## src/rtl/mem_access.sv

```systemverilog
// Load/store stage: one req/ack bus transaction per request, with lane alignment and load extension.
// Optional bus-ack timeout is enabled by defining MEM_TIMEOUT_EN.
module mem_access #(
    parameter int DW      = 32,
    parameter int AW      = 32,
    parameter int RAW     = 5,
    parameter int TIMEOUT = 255
) (
    input  logic           clk,
    input  logic           rst,
    input  logic           mem_re_i,
    input  logic           mem_we_i,
    input  logic [AW-1:0]  mem_addr_i,
    input  logic [DW-1:0]  mem_wdata_i,
    input  logic [3:0]     byte_sel_i,
    input  logic           un_sign_i,
    input  logic [RAW-1:0] rd_waddr_i,
    output logic           bus_req_o,
    output logic           bus_we_o,
    output logic [AW-1:0]  bus_addr_o,
    output logic [3:0]     bus_wstrb_o,
    output logic [DW-1:0]  bus_wdata_o,
    input  logic           bus_ack_i,
    input  logic [DW-1:0]  bus_rdata_i,
    output logic           rd_we_o,
    output logic [RAW-1:0] rd_waddr_o,
    output logic [DW-1:0]  rd_wdata_o,
    output logic           hold_o,
    output logic           err_o
);

    localparam logic [1:0] IDLE = 2'd0;
    localparam logic [1:0] BUSY = 2'd1;
    localparam logic [1:0] DONE = 2'd2;

    localparam logic [3:0] SEL_B = 4'b0001;
    localparam logic [3:0] SEL_H = 4'b0011;
    localparam logic [3:0] SEL_W = 4'b1111;

    if (TIMEOUT < 1 || TIMEOUT > 255) begin : g_timeout_range
        $error("mem_access: TIMEOUT must be within 1..255");
    end

    function automatic logic [DW-1:0] replicate_store(input logic [DW-1:0] d, input logic [3:0] sel);
        logic [DW-1:0] r;
        case (sel)
            SEL_B:   r = {4{d[7:0]}};
            SEL_H:   r = {2{d[15:0]}};
            default: r = d;
        endcase
        return r;
    endfunction

    // un_sign set means the loaded value is sign-extended
    function automatic logic [DW-1:0] extend_load(input logic [DW-1:0] w, input logic [3:0] sel,
                                                  input logic sgn);
        logic [DW-1:0] r;
        case (sel)
            SEL_B:   r = sgn ? {{(DW-8){w[7]}}, w[7:0]} : {{(DW-8){1'b0}}, w[7:0]};
            SEL_H:   r = sgn ? {{(DW-16){w[15]}}, w[15:0]} : {{(DW-16){1'b0}}, w[15:0]};
            default: r = w;
        endcase
        return r;
    endfunction

    logic [1:0]     state_q, state_d;
    logic           bus_req_q, bus_req_d;
    logic           bus_we_q, bus_we_d;
    logic [AW-1:0]  bus_addr_q, bus_addr_d;
    logic [3:0]     bus_wstrb_q, bus_wstrb_d;
    logic [DW-1:0]  bus_wdata_q, bus_wdata_d;
    logic           rd_we_q, rd_we_d;
    logic [RAW-1:0] rd_waddr_q, rd_waddr_d;
    logic [DW-1:0]  rd_wdata_q, rd_wdata_d;
    logic           err_q, err_d;
    logic [1:0]     off_q, off_d;
    logic [3:0]     sel_q, sel_d;
    logic           sgn_q, sgn_d;
`ifdef MEM_TIMEOUT_EN
    localparam logic [7:0] TO_LAST = 8'(TIMEOUT - 1);
    logic [7:0]     cnt_q, cnt_d;
`endif

    logic           req_s;
    logic           illegal_s;
    logic [3:0]     strb_s;
    logic [DW-1:0]  shifted_s;
    logic           hold_s;

    assign req_s     = mem_re_i | mem_we_i;
    assign illegal_s = (mem_re_i & mem_we_i)
                     | ((byte_sel_i != SEL_B) && (byte_sel_i != SEL_H) && (byte_sel_i != SEL_W))
                     | ((byte_sel_i == SEL_H) && mem_addr_i[0])
                     | ((byte_sel_i == SEL_W) && (mem_addr_i[1:0] != 2'b00));
    assign strb_s    = byte_sel_i << mem_addr_i[1:0];
    assign shifted_s = bus_rdata_i >> {off_q, 3'b000};

    // Stall upstream while a request is pending or a transaction is in flight
    always_comb begin
        hold_s = 1'b0;
        case (state_q)
            IDLE:    hold_s = req_s;
            BUSY:    hold_s = 1'b1;
            default: hold_s = 1'b0;
        endcase
    end

    // Next-state and registered-output logic
    always_comb begin
        state_d     = state_q;
        bus_req_d   = bus_req_q;
        bus_we_d    = bus_we_q;
        bus_addr_d  = bus_addr_q;
        bus_wstrb_d = bus_wstrb_q;
        bus_wdata_d = bus_wdata_q;
        rd_we_d     = 1'b0;
        rd_waddr_d  = rd_waddr_q;
        rd_wdata_d  = rd_wdata_q;
        err_d       = 1'b0;
        off_d       = off_q;
        sel_d       = sel_q;
        sgn_d       = sgn_q;
`ifdef MEM_TIMEOUT_EN
        cnt_d       = cnt_q;
`endif
        case (state_q)
            IDLE: begin
                if (req_s && illegal_s) begin
                    err_d = 1'b1;
                end else if (req_s) begin
                    state_d     = BUSY;
                    bus_req_d   = 1'b1;
                    bus_we_d    = mem_we_i;
                    bus_addr_d  = {mem_addr_i[AW-1:2], 2'b00};
                    bus_wstrb_d = mem_we_i ? strb_s : 4'b0000;
                    bus_wdata_d = mem_we_i ? replicate_store(mem_wdata_i, byte_sel_i) : {DW{1'b0}};
                    rd_waddr_d  = rd_waddr_i;
                    off_d       = mem_addr_i[1:0];
                    sel_d       = byte_sel_i;
                    sgn_d       = un_sign_i;
`ifdef MEM_TIMEOUT_EN
                    cnt_d       = 8'd0;
`endif
                end else begin
                    state_d = IDLE;
                end
            end
            BUSY: begin
                if (bus_ack_i && bus_req_q) begin
                    bus_req_d = 1'b0;
                    state_d   = DONE;
                    if (!bus_we_q) begin
                        rd_we_d    = 1'b1;
                        rd_wdata_d = extend_load(shifted_s, sel_q, sgn_q);
                    end else begin
                        rd_we_d = 1'b0;
                    end
`ifdef MEM_TIMEOUT_EN
                end else if (cnt_q == TO_LAST) begin
                    bus_req_d = 1'b0;
                    err_d     = 1'b1;
                    state_d   = IDLE;
                end else begin
                    cnt_d = cnt_q + 8'd1;
                end
`else
                end else begin
                    state_d = BUSY;
                end
`endif
            end
            DONE:    state_d = IDLE;
            default: state_d = IDLE;
        endcase
    end

    // State and output registers with synchronous active-low reset
    always_ff @(posedge clk) begin
        if (!rst) begin
            state_q     <= IDLE;
            bus_req_q   <= 1'b0;
            bus_we_q    <= 1'b0;
            bus_addr_q  <= {AW{1'b0}};
            bus_wstrb_q <= 4'b0000;
            bus_wdata_q <= {DW{1'b0}};
            rd_we_q     <= 1'b0;
            rd_waddr_q  <= {RAW{1'b0}};
            rd_wdata_q  <= {DW{1'b0}};
            err_q       <= 1'b0;
            off_q       <= 2'b00;
            sel_q       <= 4'b0000;
            sgn_q       <= 1'b0;
`ifdef MEM_TIMEOUT_EN
            cnt_q       <= 8'd0;
`endif
        end else begin
            state_q     <= state_d;
            bus_req_q   <= bus_req_d;
            bus_we_q    <= bus_we_d;
            bus_addr_q  <= bus_addr_d;
            bus_wstrb_q <= bus_wstrb_d;
            bus_wdata_q <= bus_wdata_d;
            rd_we_q     <= rd_we_d;
            rd_waddr_q  <= rd_waddr_d;
            rd_wdata_q  <= rd_wdata_d;
            err_q       <= err_d;
            off_q       <= off_d;
            sel_q       <= sel_d;
            sgn_q       <= sgn_d;
`ifdef MEM_TIMEOUT_EN
            cnt_q       <= cnt_d;
`endif
        end
    end

    assign bus_req_o   = bus_req_q;
    assign bus_we_o    = bus_we_q;
    assign bus_addr_o  = bus_addr_q;
    assign bus_wstrb_o = bus_wstrb_q;
    assign bus_wdata_o = bus_wdata_q;
    assign rd_we_o     = rd_we_q;
    assign rd_waddr_o  = rd_waddr_q;
    assign rd_wdata_o  = rd_wdata_q;
    assign hold_o      = hold_s;
    assign err_o       = err_q;

endmodule
```

## config.mk

```make
export PLATFORM = asap7
export DESIGN_NAME = mem_access
export DESIGN_NICKNAME = d
export VERILOG_FILES = /design/src/rtl/mem_access.sv
export SDC_FILE = /design/constraint.sdc
export NUM_CORES = 1
export LEC_CHECK = 0
export BUFFER_PORTS_ARGS = -buffer_cell BUFx4_ASAP7_75t_R
export CORE_UTILIZATION = 30
export CORNER = TC
export DETAILED_ROUTE_END_ITERATION = 12
export PLACE_DENSITY = 0.59
export SLEW_MARGIN = 20
export SYNTH_ARGS = -nofsm -noshare
export SYNTH_HDL_FRONTEND = slang
export SYNTH_SLANG_ARGS = --single-unit
```

## constraint.sdc

```tcl
# times in ps, capacitances in fF
create_clock -name clk -period 420 [get_ports clk]
set_clock_uncertainty 5 [all_clocks]
set_input_delay 0 -clock clk [delete_from_list [all_inputs] [get_ports clk]]
set_output_delay 0 -clock clk [all_outputs]
set_load 1 [all_outputs]
```

# Word level (Yosys, flattened, before mapping)
# Cells that the tools add are included.
[classes]
eq_ne = 12
muxes = 17
div = 0
mul = 0
magnitude_cmp = 0
n_addsub = 0
bitwise_logic = 7
reduce_logical = 14
shifts = 2
[op_table]
columns = ["cell", "n"]
rows = [
  ["32-bit case mux with 2 select lines", 2],
  ["32-bit two-way mux", 3],
  ["32-bit by 5-bit >> shifter with 32-bit output", 1],
  ["3-bit AND reduction", 3],
  ["4-bit by 1-bit == test with 1-bit output, second input constant", 2],
  ["4-bit by 2-bit == test with 1-bit output, second input constant", 2],
  ["1-bit logical AND", 6],
  ["1-bit two-way mux", 6],
  ["2-bit != test, second input constant", 3],
  ["4-bit == test, second input constant", 1],
  ["2-bit two-way mux", 2],
  ["4-bit two-way mux", 1],
  ["4-bit by 1-bit != test with 1-bit output, second input constant", 1],
  ["4-bit by 2-bit != test with 1-bit output, second input constant", 1],
  ["4-bit != test, second input constant", 1],
  ["1-bit bitwise OR", 4],
  ["1-bit case mux with 2 select lines", 2],
  ["2-bit case mux with 2 select lines", 1],
  ["4-bit AND reduction", 1],
  ["2-bit nonzero test", 2],
  ["4-bit by 2-bit left shift with 4-bit output", 1],
  ["2-bit by 1-bit == test with 1-bit output, second input constant", 1],
  ["2-bit zero test", 1],
  ["1-bit NOT", 2],
  ["other kinds (2)", 2],
]
[totals]
latch_bits = 0
input_bits = 111
memories = 0
romBits = 0
ram_bits = 0
wordCells = 65
register_bits = 116
out_inout_bits = 110

# Longest topological paths before layout
# Gate-level depths: netlist of the first run.
[logic_depth]
ltp_word = 9
mapped_depth = 8
ltp_nobuf = 5

# Worst setup path before layout of the first run
# Ideal clock, no wire load.
[synth_path]
path_type = "flip-flop to flip-flop"
start = "reg off_q[1]"
end = "reg rd_wdata_q[16], in the netlist rd_wdata_o[16]"
setup_ps = 20.1
t_required_ps = 394.9
path_buffers = 2
synth_period_minus_slack_ps = 276.4
setup_slack_ps = 143.6
t_arrival_ps = 251.2
stages_incl_launch_ff = 8
path_cell_list = "DFFHQNx1 -> BUFx2 -> INVx1 -> AO211x2 -> OA21x2 -> OA211x2 -> BUFx2 -> OA211x2"
[synth_between]
elab_chain_cells = 3
word_cells_on_any_way = 4
classes_between = "1 x shift; 3 x mux"
[synth_lines]
columns = ["item", "line_no", "source"]
rows = [
  ["from (decl)", "76", "logic [1:0] off_q, off_d;"],
  ["from (signal assigned)", "190", "off_q <= 2'b00;"],
  ["from (signal assigned)", "207", "off_q <= off_d;"],
  ["32-bit by 5-bit >> shifter with 32-bit output *", "96", "assign shifted_s = bus_rdata_i >> {off_q, 3'b000};"],
  ["32-bit two-way mux, on equally long branches", "60, 59", ""],
  ["32-bit case mux with 2 select lines *", "58", "case (sel)"],
  ["to (signal assigned)", "188", "rd_wdata_q <= {DW{1'b0}};"],
  ["to (signal assigned)", "205", "rd_wdata_q <= rd_wdata_d;"],
  ["to (decl)", "74", "logic [DW-1:0] rd_wdata_q, rd_wdata_d;"],
]
# Every way passes the cells marked *; elsewhere a longest branch is shown, timed or not.
# A chain may end at the register's enable or synchronous reset.

# Worst setup path after layout of the first run
[layout_path]
start = "reg state_q[0]"
end = "reg bus_wdata_q[24], in the netlist bus_wdata_o[24]"
[layout_between]
elab_chain_cells = 2
[layout_lines]
columns = ["item", "line_no", "source"]
rows = [
  ["from (decl)", "66", "logic [1:0] state_q, state_d;"],
  ["from (signal assigned)", "197", "state_q <= state_d;"],
  ["2-bit zero test", "126", "case (state_q)"],
  ["3-bit AND reduction (no line)", "--", ""],
  ["to (signal assigned)", "185", "bus_wdata_q <= {DW{1'b0}};"],
  ["to (signal assigned)", "202", "bus_wdata_q <= bus_wdata_d;"],
  ["to (decl)", "71", "logic [DW-1:0] bus_wdata_q, bus_wdata_d;"],
]
# No other way between the ends.

==> results of run 1 <==
## sequential cells by signal, indices dropped and copies added, names as in the netlist
signal and flops:
rd_we_o 1, err_o 1, rd_wdata_o 32, bus_wdata_o 32, sel_q 4, bus_addr_o 30
bus_we_o 1, bus_req_o 1, bus_wstrb_o 4, sgn_q 1, off_q 2, rd_waddr_o 5
state_q 2
## critical path: cells and delay by family, from the launching register on
family | cells | cell delay (ps)
AO/OA/AOI/OAI | 3 | 105
buffers and inverters | 2 | 42
flip-flops | 1 | 57
AND/OR/NAND/NOR | 1 | 96
## stage by stage
step	area, um^2	utilization (%)	worst slack, ps
6_report	132	48.0	102
5_1_grt	132	48.0	88.9
4_1_cts	128	46.3	105
3_5_place_dp	107	38.8	83.5
3_3_place_gp	107	38.8	84.0
2_1_floorplan	84.8	-	144
## cell type report
type / instances / share of cell area, %
Sequential cell: 116 / 25.6
Timing Repair Buffer: 500 / 32.6
Tie cell: 2 / 0.0661
Tap cell: 122 / 2.69
Clock buffer: 20 / 3.12
Clock inverter: 12 / 1.00
Inverter: 139 / 4.59
Multi-Input combinational cell: 403 / 30.4
## per-layer routing
metal,global-route usage (%),routed length [um],vias to the layer above
M3,15.1,1120,475
M7,0,0,-
M5,3.67,134,0
M6,0,0,0
M2,17.6,904,4213
M1,-,-,3294
M4,4.06,277,130
## power by group through the flow
stage,Combinational (mW),Sequential [mW],Clock [mW]
3_5_place_dp,0.115,0.352,0
3_3_place_gp,0.115,0.352,0
2_1_floorplan,0.0695,0.352,0
6_report,0.157,0.342,0.380
4_1_cts,0.146,0.342,0.384
5_1_grt,0.164,0.342,0.394
## logic make-up after synthesis
logic type,after synthesis,share of synthesized area [%]
other,1,0.0516
and+or+nand+nor,170,18.0
AOI/OAI and AO/OA,233,29.5
buffers and inverters,194,12.6
DFF,116,39.9
## cell usage in the layout, fill, tap and decap left out, drive strengths merged, types with 2 or more instances in the layout
cell    netlist  final
NOR2          2      2
AND2         38     38
OA211        89     89
AO21         83     83
OAI22        14     14
NAND3         2      2
NAND2        51     51
OR2          44     44
AOI21         4      4
DFFHQN      116    116
TIELO         1      2
INV         139    150
OA21         28     28
AO32         12     12
BUF          55    520
AND3         23     23
AND4          5      5
OR3           2      2
## timing repair
item / in CTS / in global routing
resized for setup: 0 / 0
setup endpoints to repair: 0 / 0
hold buffers: 210 / 63
hold endpoints to repair: 115 / 55
## worst max-delay path by stage
stage	slack, ps	endpoint	cells after the start	start
floorplan	144	rd_wdata_o[16]	7	off_q[1]
global placement	84	sel_q[3]	7	byte_sel_i[1]
detailed placement	83	sel_q[3]	7	byte_sel_i[1]
CTS	105	bus_wdata_o[26]	6	state_q[0]
global route	89	bus_wdata_o[24]	6	state_q[0]
finish	102	bus_wdata_o[24]	6	state_q[0]
==> out/metrics.cfg, run 1 <==
[yosys]
synthTopCellsByArea = DFFHQNx1 40%, OA211x2 12%, AO21x1 8.6%
async_reset_ff_share_pct = 0
postSynthCellCount = 714
synth_top_cells_by_count = 139 x INVx1, 116 x DFFHQNx1, 89 x OA211x2, 83 x AO21x1, 50 x NAND2x1
syn_area_per_cell_um2 = 0.119
synth.distinct_cells = 28
ys_ff_latch = 116
yosys.area.top_type = DFFHQNx1
post-synth-top-count-cell = INVx1
ys_warn_count = 1
synth_top_area_share_pct = 39.9
synth_flop_cell = DFFHQNx1
yosysSeqAreaShare_pct = 39.9
netlist_area_um2 = 84.8

[power]
leakagePower_nw = 142
switching_share_pct = 25.4
peakVddDrop_v = 0.00254
p_comb_share_pct = 17.8
seqPwrFrac_pct = 38.9
p_clk_share_pct = 43.3
power.switching_mw = 0.223
power_mw = 0.879
internal_power_mw = 0.656
p_per_area_mw_per_mm2 = 6640

[routing]
wl_per_cell_um = 1.85
vias = 8112
dr.pass1.iters = 4
drt.antenna.violating_nets = 0
totalWireLength_um = 2440
drt-initial-drc-count = 193
drc = 0
viasPerCell = 6.17

[status]
outcome = completed

[setup_path]
slowest_delay_ps = 96
critical_path_class = flip-flop to flip-flop
endpoint_kind = flip-flop
r2r-end = bus_wdata_o[24]
crit_chain = OA211x2 -> INVx1 -> AOI21x1 -> NAND3x1 -> OAI22x1 -> BUFx2
ff2ff_setup_slack_ps = 102
timing.rr.start = state_q[0]
start_kind = flip-flop
reg2reg_depth = 6
slowest_stage = NAND3x1
cp_max_fo = 14
cp.arrival_ps = 391
cp.required_ps = 493

[sta]
rsz0062_at_grt = false
relSlewSlack_pct = 46.1
fin_tns_setup_ps = 0
hold_slack_ps = 3.61
fmax_mhz = 3140
hold_viol = 0
finalCritPeriodShare_pct = 75.7
setup_viol = 0
slew_violations = 0
min_period_ps = 318
tightest_slew_ps = 172

[cts]
cts.sinks = 116
htreeDepth = 4
cts_tree = done
clock_latency_ps = 82
clock_path_buffers = 2
root_buffer = BUFx4
path_clk_slew_ps = 15
post-cts-setup-buffers = 0
cts_buffers = 17

[layout]
seqCellArea_um2 = 33.8
multiInputGateArea_um2 = 40.2
diodes = 0
drive_above_1_share_pct = 61.7
nFillCells = 1380
stdcell_count = 1314
area_growth_pct = 56.1
fin_nets = 1290

[global_routing]
grt_pass1_vias = 7458
grt_pass1_wl_um = 3670
overflow = 0
grt_max_degree = 91
gr-usage-all-layers_pct = 8.17

[die]
design.core.area_um2 = 276
die_y_um = 18.8
die_w_um = 18.8
ios = 221
start_util_pct = 30.7
rows = 61
die_area_um2 = 354

[worst_hold_path]
holdPathStages = 5
min_path_type = primary input to flip-flop
min_to = bus_addr_o[30]
min_from = mem_addr_i[30]

[placement]
port_buffers = 218
dp_hpwl_um = 1630
placed_cells = 1009
place_congestion = 0.564

[job]
maxCapViolCount = 0

(Power assumes the default switching activity.)
==> run 2, diff against run 1 <==
--- a/config.mk
+++ b/config.mk
@@ -9,7 +9,7 @@
 export CORE_UTILIZATION = 30
 export CORNER = TC
 export DETAILED_ROUTE_END_ITERATION = 12
-export PLACE_DENSITY = 0.59
+export PLACE_DENSITY = 0.61
 export SLEW_MARGIN = 20
 export SYNTH_ARGS = -nofsm -noshare
 export SYNTH_HDL_FRONTEND = slang
==> constraint.sdc (replaced) <==
# times in ps, capacitances in fF
create_clock -name clk -period 280 [get_ports clk]
set_clock_uncertainty 5 [all_clocks]
set_input_delay 0 -clock clk [delete_from_list [all_inputs] [get_ports clk]]
set_output_delay 0 -clock clk [all_outputs]
set_load 1 [all_outputs]
==> out/metrics.cfg, run 2 (same netlist as run 1, synthesis figures left out) <==
[status]
outcome = completed  ; unchanged

[cts]
cts.sinks = 116  ; unchanged
path_clk_slew_ps = 14  ; was 15 ps
clock_path_buffers = 2  ; unchanged
cts_buffers = 17  ; unchanged
root_buffer = BUFx4  ; unchanged
cts_tree = done  ; unchanged
clock_latency_ps = 83  ; was 82 ps
htreeDepth = 4  ; unchanged

[routing]
totalWireLength_um = 2490  ; was 2440 um
wl_m2_um = 921  ; was 904 um
wl_per_cell_um = 1.90  ; was 1.85 um
dr_wl_m3_um = 1140  ; was 1120 um
route.m4.wl_um = 300  ; was 277 um
drc = 0  ; unchanged
dr.pass1.iters = 4  ; unchanged
drt.antenna.violating_nets = 0  ; unchanged
viasPerCell = 6.19  ; was 6.17
drt-initial-drc-count = 216  ; was 193
vias = 8117  ; was 8112

[global_routing]
grt_pass1_vias = 7446  ; was 7458
overflow = 0  ; unchanged
gr-usage-all-layers_pct = 8.31  ; was 8.17%
grt_pass1_wl_um = 3710  ; was 3670 um
grt_max_degree = 61  ; was 91

[die]
die_area_um2 = 354  ; unchanged
die_y_um = 18.8  ; unchanged
start_util_pct = 30.7  ; unchanged
rows = 61  ; unchanged
ios = 221  ; unchanged
design.core.area_um2 = 276  ; unchanged
die_w_um = 18.8  ; unchanged

[power]
seqPwrFrac_pct = 37.1  ; was 38.9%
p_clk_share_pct = 45.6  ; was 43.3%
internal_power_mw = 1.06  ; was 0.656 mW
peakVddDrop_v = 0.00351  ; was 0.00254 V
p_comb_share_pct = 17.3  ; was 17.8%
p_per_area_mw_per_mm2 = 10400  ; was 6640 mW/mm^2
power.switching_mw = 0.322  ; was 0.223 mW
leakagePower_nw = 144  ; was 142 nW
switching_share_pct = 23.3  ; was 25.4%

[setup_path]
endpoint_kind = flip-flop  ; unchanged
worstSetupPathDepth = 7  ; was 6
ff2ff_setup_slack_ps = 11  ; was 102 ps
crit_path_start = state_q[0]  ; unchanged
slowest_delay_ps = 56  ; was 96 ps
slowest_stage = DFFHQNx1  ; was NAND3x1
critical_path_class = flip-flop to flip-flop  ; unchanged
cp_max_fo = 33  ; was 14
cp.required_ps = 346  ; was 493 ps
r2r-end = bus_wdata_o[31]  ; was bus_wdata_o[24]
cp.arrival_ps = 335  ; was 391 ps
timing.rr.start = state_q[0]  ; unchanged
start_kind = flip-flop  ; unchanged
crit_buf_inv = 3  ; was 2
critPathTopFamily = buffers and inverters  ; was compound AO/OA/AOI/OAI gates
crit_chain = OA211x2 -> INVx1 -> AOI21x1 -> BUFx10 -> NAND3x1 -> BUFx5 -> OAI22x1  ; was OA211x2 -> INVx1 -> AOI21x1 -> NAND3x1 -> OAI22x1 -> BUFx2
crit_path_end = bus_wdata_o[31]  ; was bus_wdata_o[24]
reg2reg_depth = 7  ; was 6

[layout]
final_cell_mix = 255 x BUFx2, 219 x BUFx4, 139 x INVx1, 116 x DFFHQNx1, 89 x OA211x2  ; was 273 x BUFx2, 219 x BUFx4, 139 x INVx1, 116 x DFFHQNx1, 89 x OA211x2
drive_above_1_share_pct = 61.6  ; was 61.7%
stdcell_count = 1311  ; was 1314
diodes = 0  ; unchanged
fin_nets = 1287  ; was 1290
area_growth_pct = 56.9  ; was 56.1%
layout_commonest_cell = BUFx2  ; unchanged
nFillCells = 1389  ; was 1380

[sta]
tightest_slew_ps = 100  ; was 172 ps
hold_slack_ps = 3.97  ; was 3.61 ps
fin_tns_setup_ps = 0  ; unchanged
fin_ws_ps = 10.9  ; was 102 ps
hold_viol = 0  ; unchanged
slew_violations = 0  ; unchanged
fmax_mhz = 3720  ; was 3140 MHz
setup_viol = 0  ; unchanged
relSlewSlack_pct = 68.6  ; was 46.1%
min_period_ps = 269  ; was 318 ps
finalCritPeriodShare_pct = 96.1  ; was 75.7%

[placement]
placed_cells = 1023  ; was 1009
port_buffers = 218  ; unchanged
dp_slack_ps = 10.7  ; was 83.5 ps
place_congestion = 0.567  ; was 0.564
dp_hpwl_um = 1690  ; was 1630 um

[worst_hold_path]
min_path_type = primary input to flip-flop  ; unchanged

[job]
maxCapViolCount = 0  ; unchanged

-- run 2: cell count changes in the layout (fill, tap and decap cells not counted), moves of 2 or more --
cell	previous run	this run
BUFx3	6	18
INVx6	2	0
BUFx2	273	255
BUFx24	1	3
INVx5	4	2
BUFx4f	1	3
-- run 2: final cells by class --
cell class,instances,area (um^2),share of cell area [%]
inverter,139,6.08,4.57
multi-input combinational,403,40.2,30.3
clock inverter,8,0.642,0.482
sequential,116,33.8,25.4
clock buffer,24,5.23,3.94
timing repair buffer,497,43.3,32.6
tie,2,0.0875,0.0658
tap,122,3.56,2.68
-- run 2: how the worst min path moves through the flow --
| stage | endpoint | startpoint | cells after the start |
|---|---|---|---|
| 2_1_floorplan | state_q[1] | bus_ack_i | 1 |
| 3_3_place_gp | state_q[1] | bus_ack_i | 2 |
| 3_5_place_dp | state_q[1] | bus_ack_i | 2 |
| 4_1_cts | bus_wdata_o[15] | mem_wdata_i[15] | 5 |
| 5_1_grt | bus_addr_o[10] | mem_addr_i[10] | 5 |
| 6_report | bus_addr_o[4] | mem_addr_i[4] | 5 |
-- run 2: power by group through the flow --
stage | clock (mW) | sequential (mW) | combinational (mW)
2_1_floorplan | 0 | 0.528 | 0.104
3_3_place_gp | 0 | 0.529 | 0.176
3_5_place_dp | 0 | 0.529 | 0.175
4_1_cts | 0.637 | 0.514 | 0.227
5_1_grt | 0.653 | 0.513 | 0.249
6_report | 0.630 | 0.513 | 0.239
-- run 2: repair_timing --
action / 4_1_cts / 5_1_grt
hold buffers: 212 / 43
endpoints found under the setup margin: 0 / 18
resized for setup: 0 / 4
setup buffers: 0 / 1
endpoints found under the hold margin: 115 / 41
-- run 2: metal layers --
metal | global-route usage [%] | vias up | share of wire [%]
M7 | 0 | - | 0
M6 | 0 | 0 | 0
M5 | 3.46 | 0 | 5.3
M4 | 4.26 | 124 | 12
M3 | 15.6 | 533 | 46
M2 | 17.8 | 4172 | 37
M1 | - | 3288 | -
-- run 2: stage by stage --
step	instance area, um^2	total power [mW]	utilization, %
after floorplan	84.8	0.632	-
after global routing	133	1.42	48.2
after detailed placement	108	0.704	39.3
final	133	1.38	48.2
after CTS	130	1.38	47.0
after global placement	108	0.704	39.3
-- run 2: worst register-to-register path: stages, from the launching register on --
cell and delay, ps:
DFFHQNx1 56, OA211x2 47, INVx1 17, AOI21x1 16
BUFx10 35, NAND3x1 29, BUFx5 37, OAI22x1 19
==> run 3, diff against run 2 <==
--- a/config.mk
+++ b/config.mk
@@ -9,7 +9,6 @@
 export CORE_UTILIZATION = 30
 export CORNER = TC
 export DETAILED_ROUTE_END_ITERATION = 12
-export PLACE_DENSITY = 0.61
 export SLEW_MARGIN = 20
 export SYNTH_ARGS = -nofsm -noshare
 export SYNTH_HDL_FRONTEND = slang
==> out/metrics.cfg, run 3 (same netlist as run 1, synthesis figures left out) <==
[sta]
rsz0062_at_grt = false
fin_tns_setup_ps = 0  ; unchanged
fmax_mhz = 3690  ; was 3720 MHz
slew_violations = 0  ; unchanged
tightest_slew_ps = 109  ; was 100 ps
min_period_ps = 271  ; was 269 ps
hold_viol = 0  ; unchanged
relSlewSlack_pct = 65.9  ; was 68.6%
finalCritPeriodShare_pct = 96.7  ; was 96.1%
setup_viol = 0  ; unchanged

[routing]
wl_per_cell_um = 1.87  ; was 1.90 um
drt-initial-drc-count = 161  ; was 216
viasPerCell = 6.07  ; was 6.19
dr.pass1.iters = 4  ; unchanged
totalWireLength_um = 2500  ; was 2490 um
drc = 0  ; unchanged
vias = 8128  ; was 8117
drt.antenna.violating_nets = 0  ; unchanged

[layout]
nFillCells = 1422  ; was 1389
seqCellArea_um2 = 33.8  ; about the same
drive_above_1_share_pct = 62.7  ; was 61.6%
multiInputGateArea_um2 = 40.2  ; unchanged
diodes = 0  ; unchanged
layout_commonest_cell = BUFx2  ; unchanged
stdcell_count = 1338  ; was 1311
fin_nets = 1314  ; was 1287
final_cell_mix = 284 x BUFx2, 219 x BUFx4, 138 x INVx1, 115 x DFFHQNx1, 89 x OA211x2  ; was 255 x BUFx2, 219 x BUFx4, 139 x INVx1, 116 x DFFHQNx1, 89 x OA211x2
area_growth_pct = 60.2  ; was 56.9%

[placement]
place_congestion = 0.562  ; was 0.567
dp_hpwl_um = 1680  ; was 1690 um
placed_cells = 1020  ; was 1023
port_buffers = 218  ; unchanged

[die]
die_w_um = 18.8  ; unchanged
ios = 221  ; unchanged
design.core.area_um2 = 276  ; unchanged
rows = 61  ; unchanged
die_y_um = 18.8  ; unchanged
start_util_pct = 30.7  ; unchanged
die_area_um2 = 354  ; unchanged

[cts]
clock_path_buffers = 2  ; unchanged
clock_latency_ps = 83  ; about the same
htreeDepth = 4  ; unchanged
cts.sinks = 116  ; unchanged
cts_buffers = 17  ; unchanged
root_buffer = BUFx4  ; unchanged
path_clk_slew_ps = 15  ; was 14 ps
cts_tree = done  ; unchanged

[power]
peakVddDrop_v = 0.00462  ; was 0.00351 V
power_mw = 1.40  ; was 1.38 mW
p_per_area_mw_per_mm2 = 10300  ; was 10400 mW/mm^2
leakagePower_nw = 149  ; was 144 nW

[setup_path]
ff2ff_setup_slack_ps = 9  ; was 11 ps
cp_max_fo = 10  ; was 33
cp.arrival_ps = 342  ; was 335 ps
crit_chain = OA211x2 -> INVx2 -> AO21x2 -> BUFx3 -> OR2x2 -> BUFx2 -> OA211x2  ; was OA211x2 -> INVx1 -> AOI21x1 -> BUFx10 -> NAND3x1 -> BUFx5 -> OAI22x1
slowest_stage = DFFHQNx1  ; unchanged
crit_top_cell = OA211x2
reg2reg_depth = 7  ; unchanged
timing.rr.start = state_q[1]  ; was state_q[0]
slowest_delay_ps = 61  ; was 56 ps
r2r-end = rd_waddr_o[4]  ; was bus_wdata_o[31]
start_kind = flip-flop  ; unchanged
cp.required_ps = 351  ; was 346 ps
endpoint_kind = flip-flop  ; unchanged
critical_path_class = flip-flop to flip-flop  ; unchanged

[worst_hold_path]
min_from = rst  ; was mem_addr_i[4]
min_path_type = primary input to flip-flop  ; unchanged
min_to = bus_addr_o[24]  ; was bus_addr_o[4]
holdPathStages = 3  ; was 5

[global_routing]
grt_max_degree = 55  ; was 61
gr-usage-all-layers_pct = 8.36  ; was 8.31%
overflow = 0  ; unchanged
grt_pass1_wl_um = 3740  ; was 3710 um
grt_pass1_vias = 7488  ; was 7446

[status]
outcome = completed  ; unchanged

[job]
maxCapViolCount = 0  ; unchanged

==> run 3: metal layers <==
metal	track usage [%]	routed length (um)
M2	18.2	924
M6	0	0
M7	0	0
M5	3.27	123
M4	4.10	302
M3	15.7	1150
==> run 3: timing repair <==
| item | CTS | global route |
|---|---|---|
| hold buffers | 211 | 73 |
| setup buffers | 0 | 2 |
| resized for setup | 0 | 5 |
| endpoints found under the setup margin | 0 | 34 |
| hold endpoints to repair | 114 | 65 |
==> run 3: area by class of cell <==
class	instances	area share, %
tie	2	0.0644
tap	122	2.62
timing repair buffer	524	33.3
inverter	139	4.49
multi-input combinational	403	29.6
sequential	116	24.9
clock inverter	11	1.34
clock buffer	21	3.60
==> run 3: per-stage QoR <==
step / util (%) / cell area, um^2 / hold WS, ps / setup WS (ps)
after CTS: 47.2 / 130 / -30.7 / 3.51
after floorplan: - / 84.8 / -2.23 / 3.65
final: 49.3 / 136 / 1.67 / 9.21
after global routing: 49.3 / 136 / 0.00244 / 2.16
after detailed placement: 39.2 / 108 / 27.1 / 7.03
after global placement: 39.2 / 108 / 26.9 / 12.7
==> run 3: worst max-delay path by stage <==
stage	end	slack, ps	startpoint	cells after the start
global placement	rd_wdata_o[20]	13	off_q[0]	5
floorplan	rd_wdata_o[16]	4	off_q[1]	7
finish	rd_waddr_o[4]	9	state_q[1]	7
global route	bus_addr_o[23]	2	state_q[1]	7
detailed placement	rd_wdata_o[20]	7	off_q[0]	5
CTS	bus_wdata_o[20]	4	state_q[1]	6
==> run 3: worst max-delay path: cells and delay by family (launching register included) <==
family,cells,cell delay (ps)
AO/OA/AOI/OAI,3,108
AND/OR/NAND/NOR,1,27
flip-flops,1,61
buffers and inverters,3,60
==> run 3: power breakdown <==
part | internal [mW] | switching [mW]
Combinational | 0.150 | 0.0895
Sequential | 0.508 | 0.00449
Clock | 0.397 | 0.251
Total | 1.05 | 0.345
